### config.mk
export PLATFORM = ihp-sg13g2
export DESIGN_NAME = mem_wb_stage
export DESIGN_NICKNAME = d
export VERILOG_FILES = /design/src/rtl/rv32i_types.sv /design/src/rtl/load_align.sv /design/src/rtl/mem_wb_stage.sv
export SDC_FILE = /design/constraint.sdc
export NUM_CORES = 1
export LEC_CHECK = 0
export BUFFER_PORTS_ARGS = -buffer_cell sg13g2_buf_2
export CAP_MARGIN = 20
export CORE_UTILIZATION = 57
export CTS_CLUSTER_DIAMETER = 60
export CTS_CLUSTER_SIZE = 8
export DETAILED_ROUTE_END_ITERATION = 10
export PLACE_DENSITY = 0.91
export SYNTH_ARGS = -nofsm -noshare
export SYNTH_HDL_FRONTEND = slang
export SYNTH_SLANG_ARGS = --single-unit
### constraint.sdc
create_clock -name clk -period 5.4 [get_ports clk]
set_clock_uncertainty 0.05 [all_clocks]
set_input_delay 0.54 -clock clk [delete_from_list [all_inputs] [get_ports clk]]
set_output_delay 0.54 -clock clk [all_outputs]
set_load 0.005 [all_outputs]
### src/rtl/rv32i_types.sv
// Shared RV32I encodings used by the memory/writeback stage.
// Also holds the alignment rule common to loads and stores.
package rv32i_types;

  typedef enum logic [2:0] {
    LB  = 3'b000,
    LH  = 3'b001,
    LW  = 3'b010,
    LBU = 3'b100,
    LHU = 3'b101
  } load_funct3_t;

  typedef enum logic [2:0] {
    SB = 3'b000,
    SH = 3'b001,
    SW = 3'b010
  } store_funct3_t;

  // Loads and stores share the low two funct3 bits for the access size.
  function automatic logic is_misaligned(input logic [2:0] funct3, input logic [1:0] off);
    logic mis;
    case (funct3[1:0])
      2'b01:   mis = off[0];
      2'b10:   mis = (off != 2'b00);
      default: mis = 1'b0;
    endcase
    return mis;
  endfunction

endpackage

### src/rtl/load_align.sv
// Selects the addressed byte/halfword from a cache word and extends it
// according to the load width code.
module load_align
  import rv32i_types::*;
(
  input  logic [31:0] rdata_i,
  input  logic [1:0]  off_i,
  input  logic [2:0]  funct3_i,
  output logic [31:0] result_o
);

  logic [7:0]  byte_sel;
  logic [15:0] half_sel;

  always_comb begin
    case (off_i)
      2'd0:    byte_sel = rdata_i[7:0];
      2'd1:    byte_sel = rdata_i[15:8];
      2'd2:    byte_sel = rdata_i[23:16];
      default: byte_sel = rdata_i[31:24];
    endcase
    half_sel = off_i[1] ? rdata_i[31:16] : rdata_i[15:0];

    case (funct3_i)
      LB:      result_o = {{24{byte_sel[7]}}, byte_sel};
      LH:      result_o = {{16{half_sel[15]}}, half_sel};
      LBU:     result_o = {24'd0, byte_sel};
      LHU:     result_o = {16'd0, half_sel};
      default: result_o = rdata_i;
    endcase
  end

endmodule

### src/rtl/mem_wb_stage.sv
// MEM/WB pipeline stage: issues data-cache requests for loads/stores,
// aligns load data and drives the register-file write port.
//
// state  | meaning
// IDLE   | no instruction held, ready for a new one
// ACCESS | cache request outstanding, waiting for data_mem_resp
// WB     | instruction retires this cycle, ready for the next one
module mem_wb_stage
  import rv32i_types::*;
#(
  parameter int CNT_WIDTH = 32
) (
  input  logic                 clk,
  input  logic                 rst,
  input  logic                 valid_in,
  output logic                 ready_out,
  input  logic                 load_en,
  input  logic                 store_en,
  input  logic                 regwrite_in,
  input  logic [2:0]           funct3_in,
  input  logic [4:0]           rd_in,
  input  logic [31:0]          alu_out,
  input  logic [31:0]          rs2_out,
  output logic                 data_mem_read,
  output logic                 data_mem_write,
  output logic [31:0]          data_mem_address,
  output logic [31:0]          data_mem_wdata,
  output logic [3:0]           data_mem_byte_enable,
  input  logic [31:0]          data_mem_rdata,
  input  logic                 data_mem_resp,
  output logic                 rf_load,
  output logic [4:0]           rf_rd,
  output logic [31:0]          rf_wdata,
  output logic                 misalign_err,
  output logic [CNT_WIDTH-1:0] retired_count,
  output logic [CNT_WIDTH-1:0] stall_count
);

  typedef enum logic [1:0] {
    S_IDLE,
    S_ACCESS,
    S_WB
  } state_t;

  localparam logic [CNT_WIDTH-1:0] CNT_ONE = CNT_WIDTH'(1);

  state_t state_q, state_d;

  logic                 load_q, store_q, regwrite_q, misalign_q;
  logic [2:0]           funct3_q;
  logic [4:0]           rd_q;
  logic [31:0]          alu_q, rs2_q, rdata_q;
  logic [CNT_WIDTH-1:0] retired_q, stall_q;
  logic                 accept, mem_op_in, misalign_in;
  logic [1:0]           off;
  logic [31:0]          load_result;

  assign accept      = valid_in && ready_out;
  assign mem_op_in   = load_en || store_en;
  assign misalign_in = mem_op_in && is_misaligned(funct3_in, alu_out[1:0]);

  always_comb begin
    state_d   = state_q;
    ready_out = (state_q != S_ACCESS);
    case (state_q)
      S_IDLE, S_WB: begin
        if (accept) begin
          state_d = (mem_op_in && !misalign_in) ? S_ACCESS : S_WB;
        end else begin
          state_d = S_IDLE;
        end
      end
      S_ACCESS: begin
        if (data_mem_resp) state_d = S_WB;
      end
      default: state_d = S_IDLE;
    endcase
  end

  always_ff @(posedge clk or posedge rst) begin
    if (rst) begin
      state_q <= S_IDLE;
    end else begin
      state_q <= state_d;
    end
  end

  always_ff @(posedge clk or posedge rst) begin
    if (rst) begin
      load_q     <= 1'b0;
      store_q    <= 1'b0;
      regwrite_q <= 1'b0;
      misalign_q <= 1'b0;
      funct3_q   <= 3'd0;
      rd_q       <= 5'd0;
      alu_q      <= 32'd0;
      rs2_q      <= 32'd0;
      rdata_q    <= 32'd0;
    end else begin
      if (accept) begin
        load_q     <= load_en;
        store_q    <= store_en;
        regwrite_q <= regwrite_in;
        misalign_q <= misalign_in;
        funct3_q   <= funct3_in;
        rd_q       <= rd_in;
        alu_q      <= alu_out;
        rs2_q      <= rs2_out;
      end
      // A response seen outside ACCESS belongs to nothing and is dropped.
      if (state_q == S_ACCESS && data_mem_resp) begin
        rdata_q <= data_mem_rdata;
      end
    end
  end

  always_ff @(posedge clk or posedge rst) begin
    if (rst) begin
      retired_q <= '0;
      stall_q   <= '0;
    end else begin
      if (state_q == S_WB)     retired_q <= retired_q + CNT_ONE;
      if (state_q == S_ACCESS) stall_q   <= stall_q + CNT_ONE;
    end
  end

  assign off              = alu_q[1:0];
  assign data_mem_read    = (state_q == S_ACCESS) && load_q;
  assign data_mem_write   = (state_q == S_ACCESS) && store_q;
  assign data_mem_address = {alu_q[31:2], 2'b00};
  assign data_mem_wdata   = rs2_q << {off, 3'b000};

  always_comb begin
    case (funct3_q)
      SB:      data_mem_byte_enable = 4'b0001 << off;
      SH:      data_mem_byte_enable = 4'b0011 << off;
      default: data_mem_byte_enable = 4'b1111;
    endcase
  end

  load_align u_load_align (
    .rdata_i  (rdata_q),
    .off_i    (off),
    .funct3_i (funct3_q),
    .result_o (load_result)
  );

  assign rf_load       = (state_q == S_WB) && regwrite_q && (rd_q != 5'd0) && !misalign_q;
  assign rf_rd         = rd_q;
  assign rf_wdata      = load_q ? load_result : alu_q;
  assign misalign_err  = (state_q == S_WB) && misalign_q;
  assign retired_count = retired_q;
  assign stall_count   = stall_q;

endmodule

# Word level (Yosys, flattened, before mapping)
# Cells that the tools add are included.
# classes
addsub	2
reduce_logical	19
eq_ne	11
mux	10
shifts	3
# ops
operator	count
32-bit case mux with 4 select lines	1
32-bit by 1-bit adder with 32-bit output (second input constant)	2
32-bit 2-to-1 mux	1
32-bit by 5-bit left shift with 32-bit output	1
8-bit case mux with 3 select lines	1
16-bit 2-to-1 mux	1
1-bit logical AND	10
4-bit case mux with 2 select lines	1
2-bit by 1-bit == test with 1-bit output (second input constant)	3
2-bit == test (second input constant)	3
3-bit == test (second input constant)	2
2-bit 2-to-1 mux	3
5-bit nonzero test	1
2-bit zero test	2
2-bit case mux with 2 select lines	1
1-bit by 2-bit left shift with 4-bit output (first input constant)	1
2-bit by 2-bit left shift with 4-bit output (first input constant)	1
3-bit by 1-bit == test with 1-bit output (second input constant)	1
3-bit zero test	1
1-bit zero test	2
2-bit by 1-bit != test with 1-bit output (second input constant)	1
2-bit != test (second input constant)	1
1-bit case mux with 2 select lines	1
2-bit nonzero test	1
2 further kinds	2
# word_totals
reg_bits	174
wordCells	57

# Depth between registers and ports, before layout
# Gate-level depths: netlist of the first run.
# logic_depth
depth_word	8
ltp_mapped	8

# Modules after synthesis
# Synthesis of the first run repeated with hierarchy kept, for this count alone.
# unflattened
hier_cells	776
area_unflattened_um2	15867.9
# modules_own_cells
mod	seq_area_each_um2	area_each_um2	n_inst	cells_per_inst
mem_wb_stage	8524.1	14517.0	1	648
load_align	0.0	1350.9	1	128

# Worst setup path after synthesis of the first run
# No wires, ideal clock.
# synth_timing
kind	reg2out
startpoint	register alu_q[0]
endpoint	output port rf_wdata[21]
path_stages_with_launch	8
setup_slack_ps	3860
t_required_ps	4810
arrival_time_ps	950
path_cell_list	dfrbpq_1 buf_2 mux4_1 and3_1 o21ai_1 buf_2 buf_2 nand3_1
# synth_between
elab_chain_len	4
elab_cells_between_ends	6
# synth_lines
element	line_no	rtl
from (decl)	mem_wb_stage.sv:52	logic [31:0] alu_q, rs2_q, rdata_q;
from (signal assigned)	mem_wb_stage.sv:107	alu_q <= alu_out;
2-bit == test (tied with other cells)	load_align.sv:16	case (off_i)
8-bit case mux with 3 select lines (*)	load_align.sv:16	
32-bit case mux with 4 select lines (*)	load_align.sv:24	case (funct3_i)
32-bit 2-to-1 mux (*)	mem_wb_stage.sv:150	assign rf_wdata = load_q ? load_result : alu_q;
to (decl)	mem_wb_stage.sv:33	output logic [31:0] rf_wdata,
# Mark *: on every way between the ends. The rest lies on a longest branch, timed or not.

# Final worst setup path of the first run
# layout_timing
startpoint	register alu_q[0]
endpoint	output port rf_wdata[3]
# The elaborated chain is that of the path after synthesis.

==> results of run 1 <==
## sequential cells by signal, summed over array words and instances, names as in the netlist, 2 cells and up
name,flops
stall_count,32
retired_count,32
alu_q,32
state_q,2
rs2_q,32
funct3_q,3
rdata_q,32
rf_rd,5
## layout make-up
| cell class | instances | area [um2] |
|---|---|---|
| tie cells | 2 | 14.5 |
| flip-flops and latches | 174 | 8520 |
| clock inverters | 14 | 76.2 |
| fillers | 1057 | 7260 |
| inverters | 29 | 158 |
| multi-input cells | 503 | 6210 |
| repair buffers | 355 | 3090 |
| clock buffers | 49 | 1500 |
## per-layer routing
layer / part of all wire / vias up / GRT usage
Metal1: - / 3485 / -
Metal2: 0.53 / 3277 / 0.296
Metal3: 0.44 / 216 / 0.182
Metal4: 0.033 / 0 / 0.00333
Metal5: 0 / - / 0
## stage by stage
stage	setup WS (ps)	std cells	cell area, um2	utilization	hold WS, ps
6_report	3000	1126	19600	0.730	235
5_1_grt	2870	1126	19600	0.730	244
4_1_cts	3020	1126	19600	0.730	236
3_5_place_dp	3090	1063	18000	0.671	218
3_3_place_gp	3160	1063	18000	0.671	216
2_1_floorplan	1650	786	15600	-	214
## synth_stat cells
master	count	share of area
dfrbpq_1	174	0.55
mux2_1	119	0.14
nand2_1	66	0.031
buf_1	56	0.026
xnor2_1	49	0.046
nand3_1	45	0.026
and2_1	34	0.020
a21oi_1	33	0.019
inv_1	29	0.010
nor2_1	25	0.012
o21ai_1	20	0.012
a22oi_1	18	0.013
nand4_1	16	0.011
xor2_1	16	0.015
buf_2	15	0.0087
and3_1	9	0.0073
nor2b_1	9	0.0052
nor3_1	9	0.0052
buf_8	6	0.0091
mux4_1	6	0.015
and4_1	5	0.0047
a21o_1	3	0.0024
nand2b_1	3	0.0017
nor4_1	3	0.0021
a221oi_1	2	0.0019
and4_2	2	0.0021
nand3b_1	2	0.0016
or2_1	2	0.0012
and2_2	1	0.00070
buf_4	1	0.00093
nand2b_2	1	0.00093
nor2_2	1	0.00070
nor2b_2	1	0.00081
nor3_2	1	0.0010
nor4_2	1	0.0014
or4_1	1	0.00093
tielo	1	0.00047
## power by group
group          switching, mW  total (mW)  internal, mW
Clock                  0.419        1.31         0.886
Combinational          0.355       0.777         0.422
Sequential             0.157        2.23          2.07
Total                  0.931        4.31          3.38
## final timing paths
path                       slack [ps]                to  depth (start not counted)              from
min in group asynchronous         460   stall_count[25]                          2               rst
hold reg to reg                   240  retired_count[9]                          1  retired_count[9]
setup reg to reg                 3590         alu_q[25]                          8        state_q[0]
setup / recovery                 3000       rf_wdata[3]                          8          alu_q[0]
max in group asynchronous        3440         rs2_q[24]                          8               rst
hold / removal                    240  retired_count[9]                          1  retired_count[9]
## cell families (layout without fill, tap and decap cells)
kind of cell,count (synthesis),after routing
xor gates and xnor gates,65,65
buffers and inverters,107,447
DFF,174,174
and+or+nand+nor,237,237
other,1,2
muxes,125,125
AOI/OAI and AO/OA,76,76
==> impl_metrics.csv, run 1 <==
group,metric,value,unit
min_path,hp-class,"reg -> reg",
detailed_routing,dr_wl_metal4,1200,um
pwr,p_per_area,220,mW/mm2
critical_path,critPathBufInv,3,
floorplan,die_height,200,um
critical_path,crit_fanout,8,
critical_path,cp.arrival,1810,ps
run_status,violations,"fanout limit",
clock_network,cts_buffers,49,
clock_network,cts_hold_buffers,0,
clock_network,path_clk_slew,30,ps
synthesis,synth-xor-area-share,0.0605,
synthesis,syn_inst,785,
timing,hold_viol_final,0,
detailed_routing,viasPerCell,6.20,
timing,final.min_clock_period,2400,ps
pwr,ir_drop,5.07,mV
floorplan,io_pins,285,
clock_network,cts_resized,0,
timing,fmaxAchievable,417,MHz
critical_path,cp_top_family,"compound AO/OA/AOI/OAI gates",
grt,grt_usage,0.117,
timing,slew_violations,0,
synthesis,synth_compound_area_frac,0.0476,
clock_network,clockBufferDepth,3,
placed_design,io_buffers,282,
grt,grt.overflow.total,0,
critical_path,cp_slowest_cell,"dfrbpq_1",
detailed_routing,routedWlPerCell,32.2,um
critical_path,worstSetupPathType,"reg -> out",
detailed_routing,drc,0,
detailed_routing,dr.pass1.iters,5,
synthesis,synth_comb_area_leader,"multiplexers",
detailed_routing,vias,6978,
run_status,status,"finished, violations left",
timing,max_slew_margin,0.814,
floorplan,die_w,200,um
finish,final_layout_size_suffix_gt1_frac,0.301,
timing,fanout_violations,1,
pwr,power,4.31,mW
floorplan,die_area,0.0402,mm2
synthesis,yosys_warnings,1,
grt,grt_first_pass_wirelength,53200,um
critical_path,start_kind,"flip-flop",
floorplan,num_rows,43,
floorplan,initial_core_util,0.581,
finish,antenna-diode-count,0,
timing,worst_pin_slew,465,ps
synthesis,synth_mux_area_frac,0.153,
grt,antenna_found_initial,0,
timing,setup_viol,0,
detailed_routing,routed_wl,36300,um
critical_path,cpPeakStageDelay,280,ps
placed_design,hpwlAfterDp,27900,um
timing,rsz0062_at_grt,"false",
synthesis,yosys.area_share.simple,0.137,
detailed_routing,final_antenna_net_count,0,
timing,period_share,0.444,
finish,area_delta_synth_final,25.5,%
grt,grt_max_degree,17,
synthesis,ys_ff_latch,174,
finish,fin_nets,1225,
floorplan,num_tap_cells,0,
flow_run,cap_violations,0,
detailed_routing,wl_metal2,19100,um
clock_network,cts_tree,"done",
synthesis,synth_cell_type_count,37,
synthesis,syn_area_per_cell,19.9,um2
detailed_routing,metal3_length,16000,um
grt,grt_pass1_vias,7033,
synthesis,syn_area,0.0156,mm2
detailed_routing,dr.first_iter.drc_count,436,
pwr,leakage,631,nW
critical_path,cp.required,4810,ps
placed_design,place_congestion,0.606,
floorplan,fp.coreArea,0.0268,mm2
synthesis,ys_seq_area_frac,0.546,
clock_network,cts-htree-levels,5,
critical_path,end_kind,"output port",
clock_network,cts_sinks,174,
clock_network,clk_latency,370,ps
finish,final_common_cell,"buf_2",
clock_network,cts_setup_buffers,0,
clock_network,cts_root_buf,"buf_8",
timing,fin_setup_tns,0,ps
critical_path,cp_cell_sequence,"nor2b_1, buf_1, buf_1, o21ai_1, a221oi_1, a21oi_1, a21oi_1, buf_2",
finish,final_cell_mix,"buf_2 (282), dfrbpq_1 (174), mux2_1 (119)",
Note: power is estimated with default switching activity, not from simulation.
==> run 2, diff against run 1 <==
CORE_UTILIZATION = 48   (was 57)
PLACE_DENSITY = 0.82   (was 0.91)
clock period = 2.2 ns   (was 5.4 ns; I/O delays follow)
==> impl_metrics.csv, run 2 (same netlist as run 1, synthesis figures left out) <==
group,metric,value,unit
critical_path,cp.arrival,1820,ps
placed_design,dp_slack,572,ps
detailed_routing,dr.pass1.iters,5,
clock_network,path_clk_slew,30,ps
timing,final.min_clock_period,2090,ps
clock_network,cts_hold_buffers,102,
detailed_routing,wl_metal2,21000,um
finish,fill_cells,1384,
detailed_routing,final_antenna_net_count,0,
detailed_routing,dr.first_iter.drc_count,419,
timing,period_share,0.952,
timing,slew_violations,0,
detailed_routing,metal3_length,17400,um
timing,fmaxAchievable,478,MHz
grt,grt_usage,0.112,
pwr,leakage,869,nW
critical_path,worstSetupPathType,"reg -> out",
grt,grt_max_degree,17,
pwr,swShare,0.220,
timing,fin_ws,107,ps
detailed_routing,viasPerCell,6.11,
pwr,p_int,8.41,mW
detailed_routing,vias,7587,
critical_path,cp.required,1930,ps
detailed_routing,routed_wl,40500,um
pwr,p_per_area,503,mW/mm2
floorplan,num_rows,47,
placed_design,place_congestion,0.588,
detailed_routing,drc,0,
placed_design,io_buffers,282,
pwr,ir_drop,8.52,mV
floorplan,die_w,215,um
finish,final_common_cell,"buf_2",
clock_network,cts_root_buf,"buf_8",
floorplan,die_height,215,um
clock_network,cts_resized,0,
critical_path,crit_fanout,7,
clock_network,cts_tree,"done",
grt,antenna_found_initial,0,
timing,max_slew_margin,0.841,
run_status,status,"finished, violations left",
floorplan,initial_core_util,0.488,
grt,grt-busiest-layer,"Metal2",
grt,grt_first_pass_wirelength,59100,um
run_status,violations,"fanout limit",
floorplan,fp.coreArea,0.0320,mm2
critical_path,end_kind,"output port",
clock_network,cts_sinks,174,
clock_network,clk_latency,370,ps
timing,setup_viol,0,
detailed_routing,dr_wl_metal4,2060,um
floorplan,io_pins,285,
floorplan,die_area,0.0463,mm2
clock_network,clockBufferDepth,3,
finish,final_cell_mix,"buf_2 (286), dfrbpq_1 (174), mux2_1 (119)",
pwr,p_comb_frac,0.194,
placed_design,hpwlAfterDp,28400,um
timing,fanout_violations,1,
clock_network,cts_setup_buffers,0,
detailed_routing,routedWlPerCell,32.6,um
pwr,p_sw,2.37,mW
grt,grt_pass1_vias,7872,
pwr,p_seq_frac,0.508,
grt,grt.overflow.total,0,
clock_network,cts-htree-levels,5,
floorplan,num_tap_cells,0,
pwr,clock_power_share,0.298,
critical_path,start_kind,"flip-flop",
finish,antenna-diode-count,0,
grt,use_metal2,0.280,
flow_run,cap_violations,0,
grt,grt_use_metal4,0.00838,
timing,hold_viol_final,0,
timing,worst_pin_slew,398,ps
min_path,hp-class,"in -> reg",
finish,final_core_util,0.670,
clock_network,cts_buffers,49,
finish,final_layout_size_suffix_gt1_frac,0.278,
finish,area_delta_synth_final,37.3,%
finish,fin_nets,1341,
grt,grtUsagemetal3,0.171,
-- run 2: cell count changes in the layout (fill, tap and decap cells not counted), sizes merged --
cell / change
buf: +8
dlygate4sd3: +108
-- run 2: critical path, stage by stage, from the launching register on --
cell and delay (ps):
dfrbpq_1 240, mux4_1 270, and3_1 110, o21ai_1 310, buf_1 270, nand3_1 150
buf_2 110
-- run 2: final cells by class --
cell class              instances  area, um2  area share
inverters                      29        160     0.00746
clock buffers                  49       1500      0.0702
tie cells                       2       14.5    0.000678
clock inverters                14       76.2     0.00356
repair buffers                471       4920       0.230
flip-flops and latches        174       8520       0.398
multi-input cells             503       6210       0.290
-- run 2: path summary, 6_finish.rpt --
check                            startpoint                to  slack [ps]  cells after the start
hold / removal                 funct3_in[1]       funct3_q[1]          20                      2
min in group asynchronous               rst   stall_count[31]          70                      2
setup / recovery                   alu_q[0]      rf_wdata[30]         110                      6
max in group asynchronous               rst         alu_q[14]        1290                      6
setup reg to reg                 state_q[0]         rs2_q[20]         580                      7
hold reg to reg            retired_count[9]  retired_count[9]         240                      1
-- run 2: power by group through the flow --
stage | registers, mW | clock network (mW) | logic, mW
after floorplan | 5.36 | 0 | 1.16
after global placement | 5.48 | 0 | 1.89
after detailed placement | 5.50 | 0 | 1.92
after CTS | 5.47 | 3.24 | 2.05
after global routing | 5.53 | 3.38 | 2.26
final | 5.48 | 3.21 | 2.10
-- run 2: through the flow --
step	cells	area [um2]	power, mW	TNS [ps]	hold WS, ps
2_1_floorplan	786	15600	6.52	0	214
3_3_place_gp	1070	18100	7.38	0	215
3_5_place_dp	1071	18100	7.42	0	233
4_1_cts	1236	21300	10.8	0	0.245
5_1_grt	1242	21400	11.2	-69.9	1.85
6_report	1242	21400	10.8	0	22.6
-- run 2: metal layers --
layer   share of wire  vias to the layer above
Metal5              0                        -
Metal4          0.051                        0
Metal3           0.43                      282
Metal2           0.52                     3587
Metal1              -                     3718
==> run 3, diff against run 2 <==
GPL_TIMING_DRIVEN = 0   (was unset)
==> impl_metrics.csv, run 3 (same netlist as run 1, synthesis figures left out) <==
group,metric,value,unit
run_status,status,"finished, violations left",
run_status,violations,"fanout limit",
critical_path,cp.required,2400,ps
clock_network,clk_latency,370,ps
clock_network,cts-htree-levels,5,
pwr,leakage,850,nW
pwr,power,11.0,mW
min_path,hp-class,"in -> reg",
critical_path,r2r_slack,120,ps
timing,slew_violations,0,
timing,hold_viol_final,0,
finish,fin_nets,1399,
floorplan,initial_core_util,0.488,
clock_network,path_clk_slew,30,ps
flow_run,cap_violations,0,
timing,setup_viol,0,
detailed_routing,routed_wl,43900,um
timing,final.min_clock_period,2080,ps
placed_design,io_buffers,282,
finish,seq_area,0.00852,mm2
floorplan,die_area,0.0463,mm2
grt,grt_first_pass_wirelength,63100,um
floorplan,io_pins,285,
finish,antenna-diode-count,0,
detailed_routing,viasPerCell,6.18,
placed_design,hpwlAfterDp,31000,um
pwr,ir_drop,11.9,mV
detailed_routing,final_antenna_net_count,0,
finish,final_cell_mix,"buf_2 (303), dfrbpq_1 (174), mux2_1 (119)",
clock_network,clockBufferDepth,3,
finish,final_common_cell,"buf_2",
critical_path,r2r-start,"state_q[0]",
floorplan,num_tap_cells,0,
critical_path,crit_fanout,8,
grt,antenna_found_initial,0,
critical_path,cp.arrival,2280,ps
floorplan,die_height,215,um
floorplan,num_rows,47,
detailed_routing,drc,0,
finish,fill_cells,1327,
clock_network,cts_root_buf,"buf_8",
detailed_routing,dr.pass1.iters,5,
critical_path,start_kind,"flip-flop",
finish,final_area,0.0220,mm2
timing,fmaxAchievable,481,MHz
timing,worst_pin_slew,397,ps
pwr,p_per_area,501,mW/mm2
finish,final_layout_size_suffix_gt1_frac,0.285,
timing,period_share,0.945,
timing,fin_ws,122,ps
critical_path,startpoint,"state_q[0]",
min_path,hp-start,"data_mem_rdata[13]",
timing,max_slew_margin,0.842,
detailed_routing,routedWlPerCell,33.8,um
floorplan,fp.coreArea,0.0320,mm2
placed_design,placed_area,0.0186,mm2
grt,grt_max_degree,17,
detailed_routing,dr.first_iter.drc_count,532,
critical_path,end_kind,"flip-flop",
grt,grt.overflow.total,0,
floorplan,die_w,215,um
placed_design,place_congestion,0.576,
clock_network,cts_sinks,174,
critical_path,worstSetupPathType,"reg -> reg",
clock_network,cts_tree,"done",
finish,area_delta_synth_final,40.8,%
grt,grt_pass1_vias,8110,
grt,grt_usage,0.121,
timing,fanout_violations,1,
detailed_routing,vias,8036,
finish,multi_input_comb_area,0.00621,mm2
clock_network,cts_buffers,49,
placed_design,dp_slack,27.5,ps
## run 3: changes by cell type in the layout (fill, tap and decap cells not counted), sizes merged
cell,change
buf,+60
dlygate4sd3,-2
## run 3: worst max-delay path: stages (launching register included)
cell	delay [ps]
dfrbpq_1	220
nor2b_2	140
buf_8	80
buf_1	160
inv_1	180
nand2_1	70
buf_2	140
buf_8	110
buf_1	230
buf_2	180
buf_2	200
mux2_1	210
## run 3: per-stage QoR
stage                     setup TNS, ps  hold slack (ps)  utilization  instances
after floorplan                       0              214            -        786
after global placement           -66970              215        0.568       1068
after detailed placement              0              218        0.582       1131
after CTS                             0            0.461        0.685       1297
after global routing              -10.1            0.431        0.687       1300
final                                 0             13.7        0.687       1300
## run 3: per-layer routing
metal,part of all wire,wire [um],vias to the layer above,GRT usage
Metal2,0.50,22100,3823,0.302
Metal1,-,-,3831,-
Metal3,0.42,18600,376,0.183
Metal4,0.070,3060,6,0.0119
Metal5,0.0022,97,-,0.000915
## run 3: what timing repair did
action,in CTS,in global routing
pin swaps,0,0
setup buffers,0,0
resized for setup,3,7
hold buffers,103,3
cloned,0,0
setup endpoints to repair,16,37
hold endpoints to repair,102,3
## run 3: area by class of cell
| type | instances | area share |
|---|---|---|
| sequential | 174 | 0.388 |
| multi-input combinational | 503 | 0.283 |
| clock inverter | 14 | 0.00347 |
| buffer | 78 | 0.0319 |
| timing repair buffer | 451 | 0.217 |
| tie | 2 | 0.000661 |
| inverter | 29 | 0.00727 |
| clock buffer | 49 | 0.0685 |
## run 3: power breakdown
part	internal (mW)	switching [mW]
Combinational	1.22	1.06
Clock	2.18	1.07
Sequential	5.08	0.381
Total	8.48	2.51
## run 3: worst paths after layout
check	endpoint	cells past startpoint
setup reg to reg	rs2_q[19]	11
min in group asynchronous	funct3_q[2]	4
setup / recovery	rs2_q[19]	11
max in group asynchronous	rdata_q[4]	7
hold / removal	rdata_q[13]	2
hold reg to reg	retired_count[31]	1
